## src/rtl/norm_mult_if.sv

```systemverilog
// Sample/gain/result bundle for the gain-normalisation multiplier.
// The source drives din and coef and the multiplier returns dout.
interface norm_mult_if;
  logic [15:0] din;
  logic [15:0] coef;
  logic [15:0] dout;

  modport master (
    output din,
    output coef,
    input  dout
  );

  modport slave (
    input  din,
    input  coef,
    output dout
  );
endinterface

```

## src/rtl/norm_mult.sv

```systemverilog
// Three-stage signed x unsigned 1.15 gain multiplier with round-half-up and 16-bit saturation.
// Free-running pipeline with no stalls; latency is three clock edges.
module norm_mult (
  input logic         clk,
  input logic         arst,
  norm_mult_if.slave  bus
);

  logic [15:0]        din_q;
  logic [15:0]        coef_q;
  logic signed [32:0] prod_d;
  logic signed [32:0] prod_q;
  logic signed [32:0] rnd;
  logic signed [17:0] shifted;
  logic [15:0]        dout_d;
  logic [15:0]        dout_q;

  // coef is zero-extended so 0x8000..0xFFFF stay positive gains.
  always_comb begin
    prod_d = $signed({{17{din_q[15]}}, din_q}) * $signed({17'd0, coef_q});
  end

  always_comb begin
    rnd     = prod_q + 33'sd16384;
    shifted = $signed(rnd[32:15]);
    if (shifted > 18'sd32767) begin
      dout_d = 16'h7FFF;
    end else if (shifted < -18'sd32768) begin
      dout_d = 16'h8000;
    end else begin
      dout_d = shifted[15:0];
    end
  end

  always_ff @(posedge clk or posedge arst) begin
    if (arst) begin
      din_q  <= '0;
      coef_q <= '0;
      prod_q <= '0;
      dout_q <= '0;
    end else begin
      din_q  <= bus.din;
      coef_q <= bus.coef;
      prod_q <= prod_d;
      dout_q <= dout_d;
    end
  end

  assign bus.dout = dout_q;

endmodule

```

## src/flat_wrapper.sv

```systemverilog
// flat-port wrapper written by rule: the top's interface ports become plain ports
module norm_mult_flat 
  (clk, arst, bus_din, bus_coef, bus_dout);
  norm_mult_if bus_i ();
  input logic clk;
  input logic arst;
  input wire logic [$bits(bus_i.din)-1:0] bus_din;
  input wire logic [$bits(bus_i.coef)-1:0] bus_coef;
  output wire logic [$bits(bus_i.dout)-1:0] bus_dout;
  assign bus_i.din = bus_din;
  assign bus_i.coef = bus_coef;
  assign bus_dout = bus_i.dout;
  norm_mult u_core (.clk(clk), .arst(arst), .bus(bus_i));
endmodule
```

## config.mk

```make
export PLATFORM = asap7
export DESIGN_NAME = norm_mult_flat
export DESIGN_NICKNAME = d
export VERILOG_FILES = /design/src/rtl/norm_mult_if.sv /design/src/rtl/norm_mult.sv /design/src/flat_wrapper.sv
export SDC_FILE = /design/constraint.sdc
export NUM_CORES = 1
export LEC_CHECK = 0
export ABC_AREA = 0
export BUFFER_PORTS_ARGS = -buffer_cell BUFx3_ASAP7_75t_R
export CORE_MARGIN = 1
export CORE_UTILIZATION = 40
export CORNER = BC
export CTS_BUF_LIST = BUFx4_ASAP7_75t_R
export CTS_CLUSTER_DIAMETER = 25
export DETAILED_ROUTE_END_ITERATION = 6
export SYNTH_ARGS = -nofsm -noshare
export SYNTH_HDL_FRONTEND = slang
export SYNTH_SLANG_ARGS = --single-unit
export TNS_END_PERCENT = 100
```

## constraint.sdc

```tcl
# times in ps, capacitances in fF
create_clock -name clk -period 711 [get_ports clk]
set_input_delay 142.2 -clock clk [delete_from_list [all_inputs] [get_ports clk]]
set_output_delay 142.2 -clock clk [all_outputs]
set_load 1 [all_outputs]
```

==> impl_table.tex, run 1 <==
\begin{tabular}{lr}
\hline
Metric & Value \\
\hline
\multicolumn{2}{l}{\textbf{Outcome}} \\
\quad Outcome & complete, no violations \\
\multicolumn{2}{l}{\textbf{Route}} \\
\quad Vias after detailed routing & 9891 \\
\quad Top metal layer carrying routed signals & M6 \\
\quad DRC violations left & 0 \\
\quad WL M2 & 1.117 mm \\
\quad DR WL M4 & 242 um \\
\quad TritonRoute pass-1 iters & 4 \\
\quad WL/cell & 1.738 um \\
\quad Routed Antenna Nets & 0 \\
\quad Starting DRC count in detailed routing & 267 \\
\quad Number of vias per cell after detailed routing & 6.174 \\
\quad M3 Wirelength & 1.386 mm \\
\quad Aggregate routed wire length & 2.784 mm \\
\multicolumn{2}{l}{\textbf{Timing}} \\
\quad Final hold violation count & 0 \\
\quad Slew at the pin closest to its max-slew limit & 219.8 ps \\
\quad Maximum clock frequency & 1.529 GHz \\
\quad Period Utilization, post-route & 92.01\% \\
\quad RSZ-0062 raised after global routing & false \\
\quad Worst rel slew slack & 31.33\% \\
\quad Total of endpoints with negative setup slack in the final report & 0 \\
\quad Slew Viols, Final & 0 \\
\quad Time the worst path needs with I/O delays and setup & 654.2 ps \\
\quad Skew final & 3.287 ps \\
\quad Final sum of negative setup slack & 0 ps \\
\quad Post-Route Hold Slack & 57.31 ps \\
\quad Setup slack after layout & 56.82 ps \\
\multicolumn{2}{l}{\textbf{Hold path}} \\
\quad HP Class & register to register \\
\multicolumn{2}{l}{\textbf{Logic synthesis}} \\
\quad Synthesized instance count & 1361 \\
\quad Asr flop ratio synth & 100.0\% \\
\quad Sequential-to-total area share from yosys stat & 16.14\% \\
\quad Count of cell types in the netlist & 41 \\
\quad Top FF cell, synth & DFFASRHQNx1 \\
\quad Synthesized cell area & 157.4 um2 \\
\quad Yosys synthesis warning count & 1 \\
\quad Avg Cell Area, Syn & 0.1156 um2 \\
\quad Seq cells post-synth & 67 \\
\multicolumn{2}{l}{\textbf{Placed design}} \\
\quad Count of placed standard cells including taps & 1586 \\
\quad Placer's final routability congestion estimate & 0.5626 \\
\quad Pre-CTS setup slack & 61.81 ps \\
\quad HPWL Detailed & 2.452 mm \\
\quad IO Port Bufs & 49 \\
\quad Placed standard-cell area & 166.7 um2 \\
\multicolumn{2}{l}{\textbf{Critical path}} \\
\quad Ordered cell list for the critical path & INVx1 > AND2x2 > FAx1 > INVx1 > FAx1 > INVx1 > FAx1 > INVx1 > FAx1 > INVx1 > FAx1 > INVx1 > FAx1 > XOR2x2 > NAND2x1 > OR3x1 > INVx1 > OA211x2 > OA31x2 > AO21x1 > OR3x1 > AND5x1 \\
\quad Data required, critical path & 749 ps \\
\quad Critical path capture point type & register \\
\quad Most used cell, CP & INVx1 \\
\quad WS Path Type & register to register \\
\quad Critical Path Fanout Max & 19 \\
\quad Delay of the slowest cell on the worst path & 61 ps \\
\quad Critical path launch point type & register \\
\quad Critical Path AT & 692 ps \\
\quad Slowest cell on crit path & FAx1 \\
\multicolumn{2}{l}{\textbf{Global routing}} \\
\quad Via count of the first global-routing pass & 9822 \\
\quad First-pass GRT wire length & 4.717 mm \\
\quad Maximum number of pins on one net before global-route repair & 68 \\
\quad Grt total ovfl & 0 \\
\quad Combined global-route utilization of all metal layers & 7.548\% \\
\multicolumn{2}{l}{\textbf{Layout}} \\
\quad Final design area excluding fillers & 168.3 um2 \\
\quad Layout Utilization & 43.21\% \\
\quad Top library cells by usage in the layout, fill and taps aside & 344 x INVx1, 244 x NOR2x1, 187 x FAx1, 83 x BUFx3, 69 x XNOR2x2 \\
\quad Final net count & 1672 \\
\quad Ant. Diodes & 0 \\
\quad Fill cell instance count of the final layout & 2054 \\
\quad Most common library cell in the layout ignoring fill and taps & INVx1 \\
\quad Share of layout cells above drive strength 1 & 25.89\% \\
\quad Synthesis-to-finish area growth & 6.967\% \\
\quad Non-filler instance count after layout & 1602 \\
\multicolumn{2}{l}{\textbf{Clock network}} \\
\quad H-tree lvl count & 3 \\
\quad Hold buffer count at cts & 0 \\
\quad Total setup buffers inserted after CTS & 0 \\
\quad Cells resized by post-CTS repair & 0 \\
\quad Buffer cell driving the clock tree root & BUFx4 \\
\quad Clock Sink Count & 67 \\
\quad Total CTS buffers & 9 \\
\quad Buffer levels on the longest clock path & 2 \\
\quad TritonCTS clock tree & done \\
\quad Worst-skew pair later-pin latency & 50 ps \\
\quad Clock transition at the register clock pins on the worst setup and hold paths after CTS & 17 ps \\
\multicolumn{2}{l}{\textbf{Die}} \\
\quad Core Area & 389.5 um2 \\
\quad Number of ports placed on the die boundary & 50 \\
\quad Die X & 21.84 um \\
\quad Floorplan die area & 476.8 um2 \\
\quad Y dimension of the die & 21.84 um \\
\quad Core Rows & 73 \\
\quad Starting utilization of the core area & 40.40\% \\
\multicolumn{2}{l}{\textbf{Power and ir drop}} \\
\quad Post-layout power & 3.205 mW \\
\quad Largest vdd supply drop & 11.58 mV \\
\quad Leakage dissipation & 108.1 nW \\
\quad Total power density per cell area & 19040 mW/mm2 \\
\multicolumn{2}{l}{\textbf{Flow run}} \\
\quad Number of max-cap violations & 0 \\
\hline
\end{tabular}
-- cell type report --
| type | count | area (um2) | share of cell area (%) |
|---|---|---|---|
| Multi-Input combinational cell | 877 | 111.6 | 66.28 |
| Sequential cell | 67 | 25.40 | 15.09 |
| Inverter | 345 | 15.10 | 8.973 |
| Timing Repair Buffer | 84 | 7.407 | 4.400 |
| Tap cell | 146 | 4.257 | 2.529 |
| Tie cell | 67 | 2.931 | 1.741 |
| Clock buffer | 9 | 0.9185 | 0.5456 |
| Clock inverter | 7 | 0.7436 | 0.4417 |
-- cells in the mapped netlist, types with 3 or more instances --
master	n	area share [%]
AND2x2	43	2.4
AND3x1	15	0.83
AND4x1	3	0.19
AO21x1	37	2.1
AO21x2	5	0.32
AOI21x1	11	0.82
BUFx2	69	3.2
DFFASRHQNx1	67	16
FAx1	187	24
INVx1	345	9.6
MAJx2	25	2.1
NAND2x1	19	1.1
NAND3x1	3	0.31
NOR2x1	244	14
NOR3x1	3	0.31
OA211x2	5	0.37
OA21x2	22	1.4
OAI21x1	14	1.0
OR2x2	45	2.5
OR3x1	41	2.3
OR3x2	3	0.19
OR4x1	14	0.91
XNOR2x2	69	7.0
XOR2x2	50	5.1
-- cell families (layout without fill, tap and decap cells) --
logic type               Yosys count  after routing  synth area share [%]
AND/OR/NAND/NOR                  441            441                 25.18
buffers and inverters            416            445                 12.93
adder cells (fa/ha/maj)          212            212                 26.34
XOR/XNOR                         119            119                 12.13
AO/OA/AOI/OAI                    105            105                 7.254
flip-flops                        67             67                 16.14
other                              1             67               0.02779
-- critical path: cells and delay by family (launching register included) --
family | cells | cell delay (ps)
compound gates | 3 | 72
simple gates | 5 | 112
buf+inv | 7 | 127
xor+xnor | 1 | 40
fa+ha+maj | 6 | 220
flops | 1 | 59
-- flip-flops by register name, summed over array words and instances, names as in the netlist --
name	count
u_core.bus.dout	16
u_core.coef_q	16
u_core.din_q	16
u_core.prod_q	19
-- power by group --
| group | leakage, nW | switching [mW] | internal (mW) |
|---|---|---|---|
| combinational | 99.1 | 1.39 | 1.46 |
| sequential | 7.89 | 0.0364 | 0.228 |
| clock | 1.06 | 0.0567 | 0.0352 |
-- layer usage --
metal / vias to the layer above / track usage (%)
M6: 0 / 0
M7: - / 0
M1: 3678 / -
M4: 31 / 2.301
M2: 5755 / 18.28
M3: 425 / 15.12
M5: 2 / 1.103
-- worst paths after layout --
check | start | endpoint | slack, ps | cells past startpoint
worst max-delay path | u_core.din_q[15]$_DFF_PP0_ | u_core.prod_q[31]$_DFF_PP0_ | 57 | 22
worst min-delay path | u_core.prod_q[32]$_DFF_PP0_ | u_core.bus.dout[15]$_DFF_PP0_ | 57 | 1
worst max register to register | u_core.din_q[15]$_DFF_PP0_ | u_core.prod_q[31]$_DFF_PP0_ | 57 | 22
worst min register to register | u_core.prod_q[32]$_DFF_PP0_ | u_core.bus.dout[15]$_DFF_PP0_ | 57 | 1
max in group asynchronous | arst | u_core.din_q[12]$_DFF_PP0_ | 530 | 2
min in group asynchronous | arst | u_core.coef_q[11]$_DFF_PP0_ | 138 | 2
No activity file was read; power rests on OpenSTA's default activity.
==> run 2: changes to the inputs <==
--- a/config.mk
+++ b/config.mk
@@ -7,12 +7,13 @@
 export LEC_CHECK = 0
 export ABC_AREA = 0
 export BUFFER_PORTS_ARGS = -buffer_cell BUFx3_ASAP7_75t_R
-export CORE_MARGIN = 1
+export CORE_MARGIN = 0.5
 export CORE_UTILIZATION = 40
 export CORNER = BC
 export CTS_BUF_LIST = BUFx4_ASAP7_75t_R
 export CTS_CLUSTER_DIAMETER = 25
 export DETAILED_ROUTE_END_ITERATION = 6
+export MAX_ROUTING_LAYER = M5
 export SYNTH_ARGS = -nofsm -noshare
 export SYNTH_HDL_FRONTEND = slang
 export SYNTH_SLANG_ARGS = --single-unit
==> run 2 against run 1 <==
Effect of this change:
- sequential cell count unchanged
- count of clock-buffer cells in the layout is the same
- via count is 0.13% lower
- combinational power barely moved
- worst hold slack improved by 1.3 ps
- core utilization about the same
- critical path depth decreased by 3
- register-to-register slack worse by 2 ps
- critical endpoint unchanged
- largest power group unchanged
==> impl_table.tex, run 2 (synthesized netlist as in run 1, its figures left out) <==
\begin{tabular}{lr}
\hline
Metric & Value \\
\hline
\multicolumn{2}{l}{\textbf{Outcome}} \\
\quad Outcome & complete, no violations \\
\multicolumn{2}{l}{\textbf{Die}} \\
\quad Starting utilization of the core area & 40.40\% \\
\quad Core Area & 389.5 um2 \\
\quad Die X & 20.84 um \\
\quad Y dimension of the die & 20.84 um \\
\quad Number of ports placed on the die boundary & 50 \\
\quad Core Rows & 73 \\
\quad Floorplan die area & 434.1 um2 \\
\multicolumn{2}{l}{\textbf{Placed design}} \\
\quad HPWL Detailed & 2.429 mm \\
\quad IO Port Bufs & 49 \\
\quad Placer's final routability congestion estimate & 0.6085 \\
\quad Count of placed standard cells including taps & 1588 \\
\quad Placed standard-cell area & 166.9 um2 \\
\multicolumn{2}{l}{\textbf{Layout}} \\
\quad Register containing the most flip-flops in the final layout & u\_core.prod\_q \\
\quad Max reg flops & 19 \\
\quad Non-filler instance count after layout & 1603 \\
\quad Synthesis-to-finish area growth & 7.050\% \\
\quad Top library cells by usage in the layout, fill and taps aside & 344 x INVx1, 244 x NOR2x1, 187 x FAx1, 85 x BUFx3, 69 x XNOR2x2 \\
\quad Share of layout cells above drive strength 1 & 25.94\% \\
\quad Layout Utilization & 43.25\% \\
\quad Final net count & 1674 \\
\quad Final design area excluding fillers & 168.5 um2 \\
\quad Ant. Diodes & 0 \\
\quad Most common library cell in the layout ignoring fill and taps & INVx1 \\
\multicolumn{2}{l}{\textbf{Timing}} \\
\quad Skew final & 4.875 ps \\
\quad RSZ-0062 raised after global routing & false \\
\quad Slew Viols, Final & 0 \\
\quad Maximum clock frequency & 1.524 GHz \\
\quad Final sum of negative setup slack & 0 ps \\
\quad Worst rel slew slack & 55.11\% \\
\quad Final hold violation count & 0 \\
\quad Total of endpoints with negative setup slack in the final report & 0 \\
\quad Period Utilization, post-route & 92.32\% \\
\quad Slew at the pin closest to its max-slew limit & 143.7 ps \\
\quad Time the worst path needs with I/O delays and setup & 656.4 ps \\
\multicolumn{2}{l}{\textbf{Route}} \\
\quad WL M2 & 1.148 mm \\
\quad M3 Wirelength & 1.369 mm \\
\quad WL/cell & 1.751 um \\
\quad DR WL M4 & 257 um \\
\quad Routed Antenna Nets & 0 \\
\quad DRC violations left & 0 \\
\quad Starting DRC count in detailed routing & 285 \\
\quad Aggregate routed wire length & 2.807 mm \\
\quad Number of vias per cell after detailed routing & 6.162 \\
\quad Vias after detailed routing & 9878 \\
\quad TritonRoute pass-1 iters & 4 \\
\multicolumn{2}{l}{\textbf{Power and ir drop}} \\
\quad Post-layout power & 3.201 mW \\
\quad Total power density per cell area & 19000 mW/mm2 \\
\quad Largest vdd supply drop & 10.38 mV \\
\quad Leakage dissipation & 108.2 nW \\
\multicolumn{2}{l}{\textbf{Hold path}} \\
\quad HP Class & register to register \\
\multicolumn{2}{l}{\textbf{Global routing}} \\
\quad Combined global-route utilization of all metal layers & 11.06\% \\
\quad Grt total ovfl & 0 \\
\quad Maximum number of pins on one net before global-route repair & 43 \\
\quad First-pass GRT wire length & 4.727 mm \\
\quad Global Route M2 Usage & 21.65\% \\
\quad Global-route track usage on M4 & 2.276\% \\
\quad Routing layer with the top usage in global route & M2 \\
\quad M3 layer usage reported by global route & 16.36\% \\
\quad Via count of the first global-routing pass & 9607 \\
\multicolumn{2}{l}{\textbf{Clock network}} \\
\quad Buffer levels on the longest clock path & 2 \\
\quad Buffer cell driving the clock tree root & BUFx4 \\
\quad Worst-skew pair later-pin latency & 53 ps \\
\quad H-tree lvl count & 3 \\
\quad Total setup buffers inserted after CTS & 0 \\
\quad Total CTS buffers & 9 \\
\quad Hold buffer count at cts & 0 \\
\quad Clock transition at the register clock pins on the worst setup and hold paths after CTS & 23 ps \\
\quad TritonCTS clock tree & done \\
\quad Clock Sink Count & 67 \\
\quad Cells resized by post-CTS repair & 0 \\
\multicolumn{2}{l}{\textbf{Critical path}} \\
\quad WS Path Type & register to register \\
\quad Delay of the slowest cell on the worst path & 83 ps \\
\quad Critical path launch point type & register \\
\quad Critical Path Fanout Max & 12 \\
\quad Top cell family by delay on the critical path & adder cells \\
\quad Critical path capture point type & register \\
\quad Slowest cell on crit path & DFFASRHQNx1 \\
\quad Ordered cell list for the critical path & NOR2x1 > FAx1 > INVx1 > FAx1 > FAx1 > FAx1 > INVx1 > FAx1 > INVx1 > FAx1 > XNOR2x2 > OR3x1 > OR3x1 > INVx1 > OA211x2 > OA31x2 > AO21x1 > OR3x1 > AND5x1 \\
\quad Crit path buf inv count & 4 \\
\quad Data required, critical path & 748 ps \\
\quad Critical Path AT & 693 ps \\
\quad Most used cell, CP & FAx1 \\
\multicolumn{2}{l}{\textbf{Flow run}} \\
\quad Number of max-cap violations & 0 \\
\hline
\end{tabular}
run 2: per-stage QoR:
stage          hold slack, ps  worst slack [ps]
3_3_place_gp            58.52             68.06
2_1_floorplan           56.69             56.14
5_1_grt                 59.64             26.77
4_1_cts                 59.71             54.75
3_5_place_dp            58.95             61.54
6_report                58.63             54.62
run 2: power breakdown:
group | leakage [nW] | total, mW | internal, mW | switching, mW
Combinational | 99.3 | 2.84 | 1.46 | 1.38
Clock | 1.04 | 0.0963 | 0.0351 | 0.0611
Sequential | 7.89 | 0.266 | 0.228 | 0.0376
Total | 108 | 3.20 | 1.73 | 1.47
run 2: layer usage:
metal | vias up | share of wire, %
M5 | 0 | 1.1
M3 | 452 | 49
M4 | 30 | 9.2
M2 | 5717 | 41
M6 | 0 | 0
M7 | - | 0
M1 | 3679 | -
run 2: path summary, 6_finish.rpt:
path	from	end	slack (ps)	depth (start not counted)
worst min-delay path	u_core.prod_q[32]$_DFF_PP0_	u_core.bus.dout[15]$_DFF_PP0_	59	1
worst min register to register	u_core.prod_q[32]$_DFF_PP0_	u_core.bus.dout[15]$_DFF_PP0_	59	1
worst max register to register	u_core.din_q[1]$_DFF_PP0_	u_core.prod_q[31]$_DFF_PP0_	55	19
worst max-delay path	u_core.din_q[1]$_DFF_PP0_	u_core.prod_q[31]$_DFF_PP0_	55	19
min in group asynchronous	arst	u_core.coef_q[10]$_DFF_PP0_	102	2
max in group asynchronous	arst	u_core.din_q[13]$_DFF_PP0_	535	3
run 2: worst register-to-register path, stage delays in order, from the launching register on:
cell         delay (ps)
DFFASRHQNx1          83
NOR2x1               30
FAx1                 49
INVx1                13
FAx1                 43
FAx1                 56
FAx1                 40
INVx1                16
FAx1                 32
INVx1                15
FAx1                 56
XNOR2x2              36
OR3x1                25
OR3x1                22
INVx1                 6
OA211x2              23
OA31x2               25
AO21x1               26
OR3x1                17
AND5x1               27
run 2: area by class of cell:
class | count | area, um2
Tie cell | 67 | 2.931
Multi-Input combinational cell | 877 | 111.6
Sequential cell | 67 | 25.40
Tap cell | 146 | 4.257
Inverter | 345 | 15.10
Clock inverter | 6 | 0.6998
Clock buffer | 9 | 0.9185
Timing Repair Buffer | 86 | 7.582
Fill cell | 2068 | 221.1
==> run 3: changes to the inputs <==
--- a/config.mk
+++ b/config.mk
@@ -8,12 +8,13 @@
 export ABC_AREA = 0
 export BUFFER_PORTS_ARGS = -buffer_cell BUFx3_ASAP7_75t_R
 export CORE_MARGIN = 0.5
-export CORE_UTILIZATION = 40
+export CORE_UTILIZATION = 60
 export CORNER = BC
 export CTS_BUF_LIST = BUFx4_ASAP7_75t_R
 export CTS_CLUSTER_DIAMETER = 25
 export DETAILED_ROUTE_END_ITERATION = 6
 export MAX_ROUTING_LAYER = M5
+export PLACE_DENSITY = 0.8
 export SYNTH_ARGS = -nofsm -noshare
 export SYNTH_HDL_FRONTEND = slang
 export SYNTH_SLANG_ARGS = --single-unit
==> run 3 against run 2 <==
Effect of this change:
- die area fell by 32%
- largest cell class unchanged
- sequential share of layout area rose by 0.13 points
- register-to-register slack worse by 33 ps
- clock skew is 0.85 ps lower
- via count rose by 3.3%
- sequential cell count stayed put
- worst hold slack worse by 0.86 ps
- setup slack got worse by 33 ps
- wire length decreased by 5.7%
- global-route usage is 4.0 points higher
- critical endpoint is now u_core.prod_q[27]$_DFF_PP0_
- critical path depth did not move
==> impl_table.tex, run 3 (synthesized netlist as in run 1, its figures left out) <==
\begin{tabular}{lr}
\hline
Metric & Value \\
\hline
\multicolumn{2}{l}{\textbf{Outcome}} \\
\quad Outcome & complete, no violations \\
\multicolumn{2}{l}{\textbf{Global routing}} \\
\quad Grt total ovfl & 0 \\
\quad Via count of the first global-routing pass & 9840 \\
\quad Combined global-route utilization of all metal layers & 15.06\% \\
\quad Maximum number of pins on one net before global-route repair & 68 \\
\quad First-pass GRT wire length & 4.574 mm \\
\multicolumn{2}{l}{\textbf{Die}} \\
\quad Starting utilization of the core area & 61.19\% \\
\quad Number of ports placed on the die boundary & 50 \\
\quad Core Area & 257.2 um2 \\
\quad Y dimension of the die & 17.20 um \\
\quad Die X & 17.20 um \\
\quad Floorplan die area & 295.7 um2 \\
\quad Core Rows & 59 \\
\multicolumn{2}{l}{\textbf{Route}} \\
\quad Aggregate routed wire length & 2.647 mm \\
\quad WL M2 & 900 um \\
\quad WL/cell & 1.685 um \\
\quad Vias after detailed routing & 10.20k \\
\quad M3 Wirelength & 1.382 mm \\
\quad Number of vias per cell after detailed routing & 6.493 \\
\quad Starting DRC count in detailed routing & 282 \\
\quad Routed Antenna Nets & 0 \\
\quad DR WL M4 & 325 um \\
\quad TritonRoute pass-1 iters & 4 \\
\quad DRC violations left & 0 \\
\multicolumn{2}{l}{\textbf{Timing}} \\
\quad RSZ-0062 raised after global routing & false \\
\quad Final sum of negative setup slack & 0 ps \\
\quad Slew Viols, Final & 0 \\
\quad Maximum clock frequency & 1.450 GHz \\
\quad Final hold violation count & 0 \\
\quad Time the worst path needs with I/O delays and setup & 689.5 ps \\
\quad Total of endpoints with negative setup slack in the final report & 0 \\
\quad Worst rel slew slack & 30.20\% \\
\quad Skew final & 4.024 ps \\
\quad Slew at the pin closest to its max-slew limit & 223.4 ps \\
\quad Period Utilization, post-route & 96.98\% \\
\multicolumn{2}{l}{\textbf{Layout}} \\
\quad Ant. Diodes & 0 \\
\quad Max reg flops & 19 \\
\quad Register containing the most flip-flops in the final layout & u\_core.prod\_q \\
\quad Synthesis-to-finish area growth & 6.114\% \\
\quad Most common library cell in the layout ignoring fill and taps & INVx1 \\
\quad Total area of multi-input combinational cells & 111.6 um2 \\
\quad Share of layout cells above drive strength 1 & 25.74\% \\
\quad Fill cell instance count of the final layout & 1319 \\
\quad Sequential Area & 25.40 um2 \\
\quad Top library cells by usage in the layout, fill and taps aside & 344 x INVx1, 244 x NOR2x1, 187 x FAx1, 81 x BUFx3, 69 x XNOR2x2 \\
\quad Final net count & 1669 \\
\quad Layout Utilization & 64.93\% \\
\multicolumn{2}{l}{\textbf{Clock network}} \\
\quad Total setup buffers inserted after CTS & 0 \\
\quad Clock transition at the register clock pins on the worst setup and hold paths after CTS & 19 ps \\
\quad Buffer cell driving the clock tree root & BUFx4 \\
\quad Hold buffer count at cts & 0 \\
\quad TritonCTS clock tree & done \\
\quad Buffer levels on the longest clock path & 2 \\
\quad Cells resized by post-CTS repair & 0 \\
\quad Clock Sink Count & 67 \\
\quad H-tree lvl count & 3 \\
\quad Total CTS buffers & 9 \\
\quad Worst-skew pair later-pin latency & 49 ps \\
\multicolumn{2}{l}{\textbf{Critical path}} \\
\quad Worst R2R End & u\_core.prod\_q[27]\$\_DFF\_PP0\_ \\
\quad WS Path Type & register to register \\
\quad Critical Path AT & 725 ps \\
\quad Critical path capture point type & register \\
\quad Flop2flop setup slack & 21 ps \\
\quad Critical Path Fanout Max & 21 \\
\quad RR Startpoint & u\_core.din\_q[5]\$\_DFF\_PP0\_ \\
\quad Critical path launch point type & register \\
\quad R2R cell count & 19 \\
\quad Data required, critical path & 746 ps \\
\multicolumn{2}{l}{\textbf{Hold path}} \\
\quad Terminating pin of the worst hold path & u\_core.bus.dout[15]\$\_DFF\_PP0\_ \\
\quad HP Class & register to register \\
\quad Number of instances on the worst hold path & 1 \\
\quad Start point of the worst min-delay path & u\_core.prod\_q[32]\$\_DFF\_PP0\_ \\
\multicolumn{2}{l}{\textbf{Power and ir drop}} \\
\quad Largest vdd supply drop & 12.43 mV \\
\quad Part of the power in the clock network & 2.9\% \\
\quad Internal Pwr Total & 1.725 mW \\
\quad Total power density per cell area & 19240 mW/mm2 \\
\quad Switching power of the nets & 1.487 mW \\
\quad Relative contribution of combinational cells to total power & 88.9\% \\
\quad Proportion of power drawn by flip-flops and latches & 8.1\% \\
\quad Sw frac & 46.29\% \\
\quad Leakage dissipation & 107.8 nW \\
\multicolumn{2}{l}{\textbf{Placed design}} \\
\quad Placer's final routability congestion estimate & 0.6653 \\
\quad HPWL Detailed & 2.297 mm \\
\quad IO Port Bufs & 49 \\
\multicolumn{2}{l}{\textbf{Flow run}} \\
\quad Number of max-cap violations & 0 \\
\hline
\end{tabular}
run 3: final cells by class:
class / instances / share of cell area, %
inverters: 345 / 9.045
clock buffers: 9 / 0.5500
well taps: 118 / 2.060
repair buffers: 81 / 4.243
flip-flops and latches: 67 / 15.21
tie cells: 67 / 1.755
multi-input cells: 877 / 66.82
clock inverters: 7 / 0.3230
run 3: worst max-delay path by stage:
stage,cells past startpoint,start,slack [ps],endpoint
2_1_floorplan,22,u_core.din_q[2]$_DFF_PP0_,56,u_core.prod_q[27]$_DFF_PP0_
3_3_place_gp,19,u_core.din_q[5]$_DFF_PP0_,42,u_core.prod_q[27]$_DFF_PP0_
3_5_place_dp,19,u_core.din_q[5]$_DFF_PP0_,31,u_core.prod_q[27]$_DFF_PP0_
4_1_cts,19,u_core.din_q[5]$_DFF_PP0_,25,u_core.prod_q[27]$_DFF_PP0_
5_1_grt,19,u_core.din_q[5]$_DFF_PP0_,0.8,u_core.prod_q[27]$_DFF_PP0_
6_report,19,u_core.din_q[5]$_DFF_PP0_,21,u_core.prod_q[27]$_DFF_PP0_
run 3: metrics by stage:
step	setup WS [ps]	hold slack (ps)	cells	area (um2)	power [mW]
after global routing	0.7512	58.98	1571	167.0	3.347
final	21.48	57.77	1571	167.0	3.213
after detailed placement	31.05	58.05	1555	165.5	3.119
after CTS	25.02	57.47	1571	167.0	3.212
after floorplan	56.14	56.69	1427	160.3	2.903
after global placement	42.05	57.53	1555	165.5	3.078
run 3: power by group through the flow:
stage | clock, mW | sequential (mW) | combinational (mW)
after floorplan | 0 | 0.255 | 2.65
after global placement | 0 | 0.265 | 2.81
after detailed placement | 0 | 0.265 | 2.85
after CTS | 0.0953 | 0.262 | 2.86
after global routing | 0.0994 | 0.264 | 2.98
final | 0.0942 | 0.261 | 2.86
run 3: routing by layer:
| layer | GRT usage [%] | vias up | share of wire (%) |
|---|---|---|---|
| M1 | - | 3672 | - |
| M2 | 29.08 | 5841 | 34 |
| M3 | 23.65 | 646 | 52 |
| M4 | 2.219 | 42 | 12 |
| M5 | 1.710 | 0 | 1.5 |
| M6 | - | 0 | 0 |
| M7 | - | - | 0 |
run 3: critical path: stages, from the launching register on:
cell         delay, ps
DFFASRHQNx1         47
BUFx3               35
OR4x1               32
INVx1               11
FAx1               113
INVx1               45
AND3x1              31
FAx1                50
XOR2x2              34
FAx1                53
OR2x2               31
OR3x1               22
AO21x1              16
AND4x1              14
AO31x2              19
OA211x2             26
OA31x2              21
AO21x1              27
AO21x1              22
XNOR2x2             20
